[src/rtl/data_mem_arbiter.sv]
// Two-port data memory arbiter: IDLE -> ACCESS -> DONE per transaction, registered memory drive.
// Define DMEM_ARB_ROUND_ROBIN_EN for round-robin tie breaking; otherwise port 0 has fixed priority.
module data_mem_arbiter #(
  parameter int ADDR_W = 11,
  parameter int DATA_W = 32
) (
  input  logic              clk,
  input  logic              rst_n,
  input  logic              req0,
  input  logic              req1,
  input  logic              we0,
  input  logic              we1,
  input  logic [ADDR_W-1:0] addr0,
  input  logic [ADDR_W-1:0] addr1,
  input  logic [DATA_W-1:0] wdata0,
  input  logic [DATA_W-1:0] wdata1,
  output logic              ack0,
  output logic              ack1,
  output logic [DATA_W-1:0] rdata,
  output logic [ADDR_W-1:0] mem_addr,
  output logic [DATA_W-1:0] mem_wdata,
  output logic              mem_write,
  output logic              mem_read,
  input  logic [DATA_W-1:0] mem_rdata,
  output logic              busy
);

  typedef enum logic [1:0] {IDLE, ACCESS, DONE} state_t;

  state_t state, nextState;
  logic   grantSel;  // 0 = port 0, 1 = port 1; meaningful only while a request is present
  logic   winner;
  logic   anyReq;

  assign anyReq = req0 | req1;
  assign busy   = (state != IDLE);

`ifdef DMEM_ARB_ROUND_ROBIN_EN
  logic prio1;  // 1 = port 1 wins the next tie

  always_comb begin
    grantSel = req1;
    if (req0 && req1) grantSel = prio1;
  end

  always_ff @(posedge clk) begin
    if (!rst_n) prio1 <= 1'b0;
    else if (state == IDLE && anyReq) prio1 <= ~grantSel;
  end
`else
  always_comb grantSel = ~req0;
`endif

  always_ff @(posedge clk) begin
    if (!rst_n) state <= IDLE;
    else        state <= nextState;
  end

  always_comb begin
    nextState = state;
    case (state)
      IDLE:    if (anyReq) nextState = ACCESS;
      ACCESS:  nextState = DONE;
      DONE:    nextState = IDLE;
      default: nextState = IDLE;
    endcase
  end

  // Strobes and acks are registered so they are clean for a full cycle;
  // mem_addr/mem_wdata only change on a grant, so they never follow the other port.
  always_ff @(posedge clk) begin
    if (!rst_n) begin
      winner    <= 1'b0;
      ack0      <= 1'b0;
      ack1      <= 1'b0;
      rdata     <= '0;
      mem_addr  <= '0;
      mem_wdata <= '0;
      mem_write <= 1'b0;
      mem_read  <= 1'b0;
    end else begin
      ack0 <= 1'b0;
      ack1 <= 1'b0;
      case (state)
        IDLE: begin
          if (anyReq) begin
            winner    <= grantSel;
            mem_addr  <= grantSel ? addr1  : addr0;
            mem_wdata <= grantSel ? wdata1 : wdata0;
            mem_write <= grantSel ? we1    : we0;
            mem_read  <= grantSel ? ~we1   : ~we0;
          end
        end
        ACCESS: begin
          if (mem_read) rdata <= mem_rdata;
          mem_read  <= 1'b0;
          mem_write <= 1'b0;
          ack0      <= ~winner;
          ack1      <= winner;
        end
        default: ;
      endcase
    end
  end

endmodule

[config.mk]
export PLATFORM = ihp-sg13g2
export DESIGN_NAME = data_mem_arbiter
export DESIGN_NICKNAME = d
export VERILOG_FILES = /design/src/rtl/data_mem_arbiter.sv
export SDC_FILE = /design/constraint.sdc
export NUM_CORES = 1
export LEC_CHECK = 0
export ABC_AREA = 1
export CORE_ASPECT_RATIO = 0.7
export CORE_MARGIN = 35
export CORE_UTILIZATION = 30
export CTS_BUF_LIST = sg13g2_buf_4
export DETAILED_ROUTE_END_ITERATION = 10
export DONT_BUFFER_PORTS = 1
export PLACE_DENSITY = 0.55
export SETUP_SLACK_MARGIN = 0.1
export SLEW_MARGIN = 25
export SYNTH_ARGS = -nofsm -noshare
export SYNTH_HDL_FRONTEND = slang
export SYNTH_SLANG_ARGS = --single-unit
[constraint.sdc]
create_clock -name clk -period 1.9 [get_ports clk]
set_input_delay 0.19 -clock clk [delete_from_list [all_inputs] [get_ports clk]]
set_output_delay 0.19 -clock clk [all_outputs]
set_load 0.1 [all_outputs]
# ---- Yosys cells after proc, flatten, opt, wreduce, memory -nomap -nowiden
# Index checks and enable logic that the tools add are counted.
dict set report classes {
  n_mux 10
  n_reduce_logical 7
  eq_ne 2
  bitwise 5
}
# op n
set op_table {}
lappend op_table {{32-bit 2-to-1 mux} 1}
lappend op_table {{11-bit 2-to-1 mux} 1}
lappend op_table {{2-bit AND reduction} 4}
lappend op_table {{1-bit 2-to-1 mux} 4}
lappend op_table {{1-bit inverter} 4}
lappend op_table {{1-bit case mux with 2 select lines} 2}
lappend op_table {{2-bit case mux with 2 select lines} 1}
lappend op_table {{2-bit nonzero test} 2}
lappend op_table {{2-bit by 1-bit == test with 1-bit output, second input constant} 1}
lappend op_table {{2-bit zero test} 1}
lappend op_table {{2-bit 2-to-1 mux} 1}
lappend op_table {{2-bit != test, second input constant} 1}
lappend op_table {{1-bit bitwise OR} 1}
dict set report totals {
  word_cells 33
  reg_bits 82
  out_inout_bits 80
  inputBits 124
}

# ---- Depth between registers and ports, before layout
# Gate-level depths: netlist of the first run.
dict set report depth {
  ltp_word 4
  depth_mapped 9
  depth_no_buf 6
}

# ---- Least setup slack after synthesis of the first run
# Ideal clock, no wire load.
dict set report synth_path {
  kind {register -> register}
  from {register state[0]}
  to {register mem_wdata[10]}
  setup_slack_ns 0.838
  setup_time_ns 0.118
  period_less_slack_ns 1.062
  required_time_ns 1.782
  path_buffers 2
  arrival_time_ns 0.944
  stages_incl_launch_ff 8
  path_cell_list {dfrbpq_1 > inv_4 > nand2_2 > nor2_2 > buf_8 > buf_16 > nand2_2 > nor2b_2}
}
dict set report synth_via {
  elab_chain_len 2
}
# item line
set synth_rtl {}
lappend synth_rtl {{start, declared} 30} ;# state_t state, nextState;
lappend synth_rtl {{start signal, assigned} 56} ;# else state <= nextState;
lappend synth_rtl {{2-bit zero test} 84} ;# case (state)
lappend synth_rtl {{2-bit AND reduction (no source line)} -}
lappend synth_rtl {{end signal, assigned} 89} ;# mem_wdata <= grantSel ? wdata1 : wdata0;
lappend synth_rtl {{end, declared} 21} ;# output logic [DATA_W-1:0] mem_wdata,
# No other way between the ends.
# A chain may end at the register's enable or synchronous reset.

# ---- Final worst setup path of the first run
dict set report layout_path {
  from {register state[0]}
  to {output busy}
}
dict set report layout_via {
  elab_chain_len 1
}
# item line
set layout_rtl {}
lappend layout_rtl {{2-bit nonzero test} 36} ;# assign busy = (state != IDLE);
lappend layout_rtl {{end, declared} 25} ;# output logic busy
# No other way between the ends.

==> results of run 1 <==
==> power by group through the flow <==
stage,Combinational (mW),Sequential [mW],Clock (mW)
6_report,0.489,2.99,0.782
3_3_place_gp,0.449,3.03,0
5_1_grt,0.555,3.01,0.889
3_5_place_dp,0.455,3.03,0
2_1_floorplan,0.475,2.99,0
4_1_cts,0.484,3.00,0.829
==> timing repair <==
item,4_1_cts,5_1_grt
setup endpoints to repair,0,0
hold buffers,21,7
hold endpoints to repair,21,7
==> cell usage after synthesis, types with 2 or more instances <==
cell	count
nand2b_1	35
nand2_1	174
buf_2	11
dfrbpq_1	82
inv_1	132
buf_1	5
nor2_1	153
buf_16	4
buf_4	6
nor2b_1	5
nor3_1	2
nor2_2	2
buf_8	10
o21ai_1	2
nor2b_2	39
inv_4	2
nand2_2	41
==> area by class of cell <==
class                   count  area [um2]  area share (%)
repair buffers             55       655.0           6.490
clock buffers              17       246.8           2.445
clock inverters            14       76.20          0.7551
inverters                 135       747.5           7.407
flip-flops and latches     82        4017           39.81
tie cells                  82       595.1           5.897
multi-input cells         455        3754           37.20
==> worst max-delay path, delay by kind of cell, from the launching register on <==
family	cells	cell delay, ps
DFF	1	220
buffers and inverters	2	450
and+or+nand+nor	1	40
==> metrics by stage <==
step,cells,area (um2),hold slack (ps),utilization (%),worst slack (ps)
2_1_floorplan,790,9754,237.9,-,837.8
3_3_place_gp,781,9312,260.4,31.89,742.3
3_5_place_dp,781,9312,264.2,31.89,757.5
4_1_cts,833,9977,1.106,34.17,666.2
5_1_grt,840,10090,2.633,34.56,608.9
6_report,840,10090,-8.023,34.56,701.6
==> kinds of logic after synthesis <==
family / count (synthesis) / share of synthesized area, %
flops: 82 / 43.82
buf+inv: 171 / 15.14
other cells: 1 / 0.07918
compound gates: 2 / 0.1979
simple gates: 453 / 40.76
==> flip-flops by register name, indices dropped and copies added (netlist names) <==
| register | count |
|---|---|
| ack1 | 1 |
| winner | 1 |
| mem_wdata | 32 |
| mem_write | 1 |
| mem_addr | 11 |
| rdata | 32 |
| mem_read | 1 |
| ack0 | 1 |
| state | 2 |
==> worst max-delay path by stage <==
stage,startpoint,to,slack (ps),cells after the start
after floorplan,state[0],mem_wdata[10],840,7
after global placement,state[0],mem_read,740,6
after detailed placement,state[1],mem_wdata[10],760,7
after CTS,state[0],busy,670,3
after global routing,state[0],busy,610,3
final,state[0],busy,700,3
==> metal layers <==
layer   vias up  global-route usage, %  share of wire, %
Metal1     2223                      -                 -
Metal2     1558                  10.56                49
Metal3       16                  9.095                50
Metal4        0                      0              0.15
Metal5        -                      0                 0
==> impl_metrics.tcl, run 1 <==
set metrics [dict create \
    clk_latency_ps 290 \
    cap_violations 0 \
    crit_path_end_kind "output port" \
    r2r_slack_ps 750 \
    syn_avg_cell_area_um2 12.93 \
    clock_path_buffers 2 \
    die_area_mm2 0.06032 \
    combPwrFrac_pct 11.5 \
    portBuffers 0 \
    netlist_instances 709 \
    power_mw 4.262 \
    yosysUniqueCellTypes 21 \
    ys_seq_area_share_pct 43.82 \
    grt_start_max_net_pins 91 \
    yosys.area.top_type_share_pct 43.82 \
    dr.pass1.iters 4 \
    taps 0 \
    route.vias.total 3797 \
    wire_per_inst_um 26.81 \
    route.detailed.drc 0 \
    dp_hpwl_mm 18.45 \
    wl_metal2_mm 11.12 \
    finalCriticalPeriod_ps 1198 \
    drv_fanout 1 \
    crit_required_ps 1710 \
    cts_inserted_buffers 17 \
    p_sw_share_pct 27.87 \
    p_per_area_mw_per_mm2 422.3 \
    hold_class "in2reg" \
    clkTransAtPathRegs_ps 50 \
    ys_warn_count 1 \
    yosys-top-cells-area "dfrbpq_1 44%, nand2_1 14%, nor2_1 12%" \
    first_iter_violations 114 \
    violations "hold timing, fanout limit" \
    setup_viol 0 \
    initial_utilization_pct 31.39 \
    hp-start "rst_n" \
    power_frac_seq_pct 70.2 \
    slowest_delay_ps 410 \
    fin_crit_sh_pct 63.07 \
    tightestPinTransition_ps 518.9 \
    r2r_end "mem_read" \
    routabilityCongestion 0.5830 \
    coreArea_mm2 0.02920 \
    ir_worst_vdd_uv 13840 \
    cts_resized 0 \
    cp_cell_sequence "inv_4 > nand2_2 > buf_1" \
    synth_top_cell_by_area "dfrbpq_1" \
    p_leak_nw 1220 \
    startpoint_type "flop" \
    grt_pass1_vias 4050 \
    antenna_cells 0 \
    clock_power_share_pct 18.4 \
    r2r_cells 6 \
    htreeDepth 4 \
    switchingPower_mw 1.188 \
    fin_skew_ps 6.034 \
    final_cell_mix "174 x nand2_1, 153 x nor2_1, 146 x inv_1" \
    finalSetupTns_ps 0 \
    ant_nets 0 \
    fmax_ghz 0.8345 \
    drive_above_1_share_pct 12.26 \
    rsz0062_at_grt "false" \
    vias_per_cell 4.520 \
    whs_ps -8.023 \
    metal4WireLength_um 34 \
    cts_sinks 82 \
    die_y_um 216.2 \
    rows 37 \
    synthToLayoutAreaGrowth_pct 10.10 \
    grt_overflow 0 \
    slew_headroom_pct 79.31 \
    fillers 1992 \
    postCtsSetupBuffers 0 \
    internal-power_mw 3.073 \
    ys.flop_type "dfrbpq_1" \
    hold_path_end "mem_wdata[1]" \
    timing.rr.start "state[0]" \
    holdPathStages 2 \
    root_buffer "buf_4" \
    cp_max_fo 3 \
    antenna_found_initial 0 \
    die_w_um 278.9 \
    metal3WireLength_mm 11.37 \
    path_class "reg2out" \
    crit_arrival_ps 1010 \
    nets 952 \
    final_common_cell "nand2_1" \
    status "finished with violations" \
    slowest_stage "buf_1" \
    routed_wl_mm 22.52 \
    ys_ff_latch 82 \
    num_io_pins 204 \
    finalHoldViolCount 7 \
    netlist_area_mm2 0.009166 \
    drv_slew 0 \
    cts_tree "built" \
    grt_pass1_wl_mm 31.64 \
    grt_usage_pct 4.891 \
]
No activity file was read; power rests on OpenSTA's default activity.
==> run 2, diff against run 1 <==
--- a/config.mk
+++ b/config.mk
@@ -5,14 +5,14 @@
 export SDC_FILE = /design/constraint.sdc
 export NUM_CORES = 1
 export LEC_CHECK = 0
-export ABC_AREA = 1
+export ABC_AREA = 0
 export CORE_ASPECT_RATIO = 0.7
 export CORE_MARGIN = 35
 export CORE_UTILIZATION = 30
 export CTS_BUF_LIST = sg13g2_buf_4
 export DETAILED_ROUTE_END_ITERATION = 10
 export DONT_BUFFER_PORTS = 1
-export PLACE_DENSITY = 0.55
+export PLACE_DENSITY = 0.56
 export SETUP_SLACK_MARGIN = 0.1
 export SLEW_MARGIN = 25
 export SYNTH_ARGS = -nofsm -noshare
==> constraint.sdc (replaced) <==
create_clock -name clk -period 1.15 [get_ports clk]
set_input_delay 0.115 -clock clk [delete_from_list [all_inputs] [get_ports clk]]
set_output_delay 0.115 -clock clk [all_outputs]
set_load 0.1 [all_outputs]
==> impl_metrics.tcl, run 2 <==
set metrics [dict create \
    rows 34 \
    startpoint_type "flop" \
    drv_fanout 1 \
    grt_pass1_vias 3449 \
    netlist_top_cells_count "89 x nor3_1, 82 x dfrbpq_1, 76 x mux2_1" \
    routed_wl_mm 21.92 \
    route.detailed.drc 0 \
    clock_path_buffers 2 \
    synth_top_cell_by_area "dfrbpq_1" \
    ant_nets 0 \
    placed_cell_area_mm2 0.008589 \
    yosys.area.top_type_share_pct 53.86 \
    synthToLayoutAreaGrowth_pct 29.55 \
    hold_class "in2reg" \
    yosysMostFrequentCell "nor3_1" \
    crit_arrival_ps 870 \
    top_regs "mem_wdata x32, rdata x32, mem_addr x11" \
    die_area_mm2 0.05219 \
    cap_violations 0 \
    drive_above_1_share_pct 8.562 \
    first_iter_violations 116 \
    cts_inserted_buffers 17 \
    post-route-cell-area_mm2 0.009663 \
    antenna_cells 0 \
    worst_slack_ps 162.0 \
    htreeDepth 4 \
    root_buffer "buf_4" \
    finalHoldViolCount 0 \
    dp_cells 542 \
    wl_metal2_mm 11.97 \
    finalCriticalPeriod_ps 988.0 \
    place_ws_ps 81.38 \
    yosysUniqueCellTypes 20 \
    rsz0062_at_grt "true" \
    routed.top_layer "Metal4" \
    cts_sinks 82 \
    coreArea_mm2 0.02418 \
    vias_per_cell 5.346 \
    dr.pass1.iters 4 \
    portBuffers 0 \
    taps 0 \
    p_per_area_mw_per_mm2 712.8 \
    critPathTopFamily "buffers and inverters" \
    cp_cell_sequence "nor2_2 > inv_4 > buf_4 > buf_16" \
    yosys-top-cells-area "dfrbpq_1 54%, mux2_1 18%, nor3_1 11%" \
    path_class "reg2out" \
    ys_warn_count 1 \
    routabilityCongestion 0.6015 \
    syn_avg_cell_area_um2 19.73 \
    slew_headroom_pct 81.59 \
    ys_seq_area_share_pct 53.86 \
    netlist_area_mm2 0.007459 \
    whs_ps 50.11 \
    power_mw 6.889 \
    grt_start_max_net_pins 49 \
    setup_viol 0 \
    fin_crit_sh_pct 85.91 \
    status "finished with violations" \
    final_cell_mix "100 x buf_1, 88 x nor3_1, 82 x tiehi" \
    drv_slew 0 \
    crit_required_ps 1030 \
    cp_max_fo 8 \
    final_common_cell "buf_1" \
    slowest_stage "dfrbpq_2" \
    grt_pass1_wl_mm 29.46 \
    ys_ff_latch 82 \
    netlist_instances 378 \
    final_cells 619 \
    worst-path-buf-inv 3 \
    grt_overflow 0 \
    finalSetupTns_ps 0 \
    route.vias.total 3309 \
    num_io_pins 204 \
    ir_worst_vdd_uv 15190 \
    fmax_ghz 1.012 \
    fin_skew_ps 3.938 \
    p_leak_nw 957.2 \
    cts_tree "built" \
    tightestPinTransition_ps 461.6 \
    antenna_found_initial 0 \
    dp_hpwl_mm 17.70 \
    nets 731 \
    violations "fanout limit" \
    initial_utilization_pct 30.84 \
    metal4WireLength_um 234 \
    ys.flop_type "dfrbpq_1" \
    die_y_um 201.9 \
    grt_usage_pct 5.312 \
    slowest_delay_ps 210 \
    metal3WireLength_mm 9.716 \
    clk_latency_ps 290 \
    crit_path_end_kind "output port" \
    wire_per_inst_um 35.42 \
    die_w_um 258.5 \
    utilization_pct 39.96 \
    clkTransAtPathRegs_ps 50 \
]
==> run 2: cell types whose count changed in the layout (fill, tap and decap cells not counted), moves of 35 or more <==
cell | before | now
inv_1 | 146 | 16
nor2_1 | 153 | 1
mux2_1 | 0 | 76
a21oi_1 | 0 | 47
nand2_1 | 174 | 0
nand2_2 | 41 | 0
nand2b_1 | 35 | 0
nor3_1 | 2 | 88
buf_1 | 26 | 100
nor2b_2 | 39 | 0
==> run 2: final timing paths <==
path                         to  slack [ps]  cells past startpoint     start
setup / recovery           busy         160                      4  state[1]
hold / removal         mem_read          50                      3      req1
setup reg to reg  mem_wdata[16]         170                      7  state[1]
hold reg to reg            ack0         270                      1    winner
==> run 2: timing repair <==
item	4_1_cts	5_1_grt
hold buffers	16	20
setup buffers	1	4
endpoints found under the setup margin	17	46
pin swaps	1	1
endpoints found under the hold margin	33	20
resized for setup	8	14
==> run 2: cells by family after synthesis <==
kind of cell           count (synthesis)  share of synthesized area [%]
buffers and inverters                 40                          5.692
DFF                                   82                          53.86
and+or+nand+nor                      130                          15.91
AOI/OAI and AO/OA                     49                          5.960
other                                  1                        0.09730
muxes                                 76                          18.49
==> run 2: final cells by class <==
type | instances | area (um2)
fill | 1509 | 14520
sequential | 82 | 4023
multi-input combinational | 255 | 3017
timing repair buffer | 166 | 1684
tie | 82 | 595.1
clock buffer | 17 | 246.8
clock inverter | 14 | 76.20
inverter | 3 | 21.77
==> run 2: layer usage <==
layer / vias to the layer above / GRT usage [%]
Metal1: 1790 / -
Metal2: 1490 / 12.92
Metal3: 29 / 8.695
Metal4: 0 / 0
Metal5: - / 0
==> run 2: power by group <==
part	total [mW]	internal [mW]	switching [mW]
logic	1.45	0.412	1.04
clock network	1.28	0.576	0.698
registers	4.16	4.09	0.0728
==> run 2: worst reg2reg max path, stage by stage, from the launching register on <==
cell and delay (ps):
dfrbpq_2 210, nor2_2 110, inv_4 50, buf_2 100
buf_4 100, buf_1 100, nor3_1 130, nor3_1 60
==> run 3, diff against run 2 <==
--- a/config.mk
+++ b/config.mk
@@ -7,7 +7,6 @@
 export LEC_CHECK = 0
 export ABC_AREA = 0
 export CORE_ASPECT_RATIO = 0.7
-export CORE_MARGIN = 35
 export CORE_UTILIZATION = 30
 export CTS_BUF_LIST = sg13g2_buf_4
 export DETAILED_ROUTE_END_ITERATION = 10
==> impl_metrics.tcl, run 3 (same netlist as run 2, synthesis figures left out) <==
set metrics [dict create \
    p_per_area_mw_per_mm2 710.8 \
    portBuffers 0 \
    initial_utilization_pct 30.84 \
    clock_path_buffers 2 \
    antenna_found_initial 0 \
    hold_class "in2reg" \
    status "finished with violations" \
    dp_hpwl_mm 13.94 \
    crit_required_ps 1320 \
    metal4WireLength_um 120 \
    drive_above_1_share_pct 6.891 \
    wire_per_inst_um 29.08 \
    taps 0 \
    htreeDepth 4 \
    violations "fanout limit" \
    p_leak_nw 951.8 \
    final_common_cell "buf_1" \
    gr-usage-metal3_pct 10.11 \
    placed_cell_area_mm2 0.008627 \
    path_class "reg2reg" \
    coreArea_mm2 0.02418 \
    setup_viol 0 \
    gr-usage-metal4_pct 0 \
    slew_headroom_pct 81.83 \
    clkTransAtPathRegs_ps 50 \
    crit_arrival_ps 1160 \
    route.detailed.drc 0 \
    first_iter_violations 106 \
    cap_violations 0 \
    routabilityCongestion 0.5888 \
    ant_nets 0 \
    grt_overflow 0 \
    cp_max_fo 8 \
    wl_metal2_mm 10.11 \
    clk_latency_ps 300 \
    root_buffer "buf_4" \
    grtUsagemetal2_pct 15.49 \
    dr.pass1.iters 4 \
    finalSetupTns_ps 0 \
    grt_pass1_wl_mm 26.24 \
    post-route-cell-area_mm2 0.009653 \
    grt_pass1_vias 3543 \
    grt_usage_pct 6.249 \
    final_cell_mix "114 x buf_1, 89 x nor3_1, 82 x tiehi" \
    metal3WireLength_mm 7.922 \
    cts_inserted_buffers 17 \
    die_w_um 223.5 \
    finalHoldViolCount 0 \
    crit_path_end_kind "flop" \
    num_io_pins 204 \
    antenna_cells 0 \
    grt_start_max_net_pins 49 \
    rsz0062_at_grt "true" \
    drv_slew 0 \
    fin_crit_sh_pct 86.04 \
    top_regs "mem_wdata x32, rdata x32, mem_addr x11" \
    vias_per_cell 5.157 \
    power_mw 6.861 \
    die_y_um 166.9 \
    nets 736 \
    synthToLayoutAreaGrowth_pct 29.41 \
    startpoint_type "flop" \
    tightestPinTransition_ps 455.7 \
    drv_fanout 1 \
    fmax_ghz 1.011 \
    cts_tree "built" \
    die_area_mm2 0.03730 \
    rows 34 \
    finalCriticalPeriod_ps 989.4 \
    cts_sinks 82 \
    ir_worst_vdd_uv 10140 \
    route.vias.total 3218 \
    top_usage_layer "Metal2" \
    routed_wl_mm 18.15 \
    fin_skew_ps 7.941 \
]
run 3: changes by cell type in the layout (fill, tap and decap cells not counted):
cell	before	now
buf_16	1	0
buf_4	23	20
nor3_1	88	89
buf_8	2	4
nor3_2	1	0
buf_2	21	14
buf_1	100	114
run 3: metal layers:
| metal | vias up | part of all wire, % |
|---|---|---|
| Metal3 | 28 | 44 |
| Metal1 | 1801 | - |
| Metal4 | 0 | 0.66 |
| Metal2 | 1389 | 56 |
| Metal5 | - | 0 |
run 3: per-stage QoR:
stage	hold WS (ps)	cells	setup WS, ps	utilization (%)
2_1_floorplan	232.4	459	176.5	-
3_3_place_gp	215.7	547	111.8	35.68
5_1_grt	15.97	624	83.55	39.92
6_report	39.44	624	160.6	39.92
4_1_cts	0.2061	588	81.84	37.78
3_5_place_dp	219.6	547	80.49	35.68
run 3: final timing paths:
path	depth (start not counted)	slack, ps	to	startpoint
worst min-delay path	3	40	mem_write	req1
worst max-delay path	5	160	rdata[18]	state[0]
worst max register to register	5	160	rdata[18]	state[0]
worst min register to register	1	280	ack0	winner
run 3: final cells by class:
cell class	count	area, um2
fillers	1526	14530
flip-flops and latches	82	4023
multi-input cells	255	3010
repair buffers	171	1680
tie cells	82	595.1
clock buffers	17	246.8
clock inverters	14	76.20
inverters	3	21.77
run 3: critical path, stage by stage, from the launching register on:
cell,delay (ps)
dfrbpq_2,210
nand3b_1,120
buf_8,110
buf_1,160
mux2_1,170
and2_1,90
run 3: what timing repair did:
item / 4_1_cts / 5_1_grt
endpoints found under the setup margin: 17 / 48
endpoints found under the hold margin: 34 / 26
setup buffers: 0 / 4
hold buffers: 10 / 26
pin swaps: 0 / 1
gates resized for setup: 4 / 10
run 3: where the power goes:
| part | switching, mW | internal [mW] |
|---|---|---|
| Clock | 0.699 | 0.576 |
| Combinational | 1.02 | 0.403 |
| Sequential | 0.0734 | 4.09 |
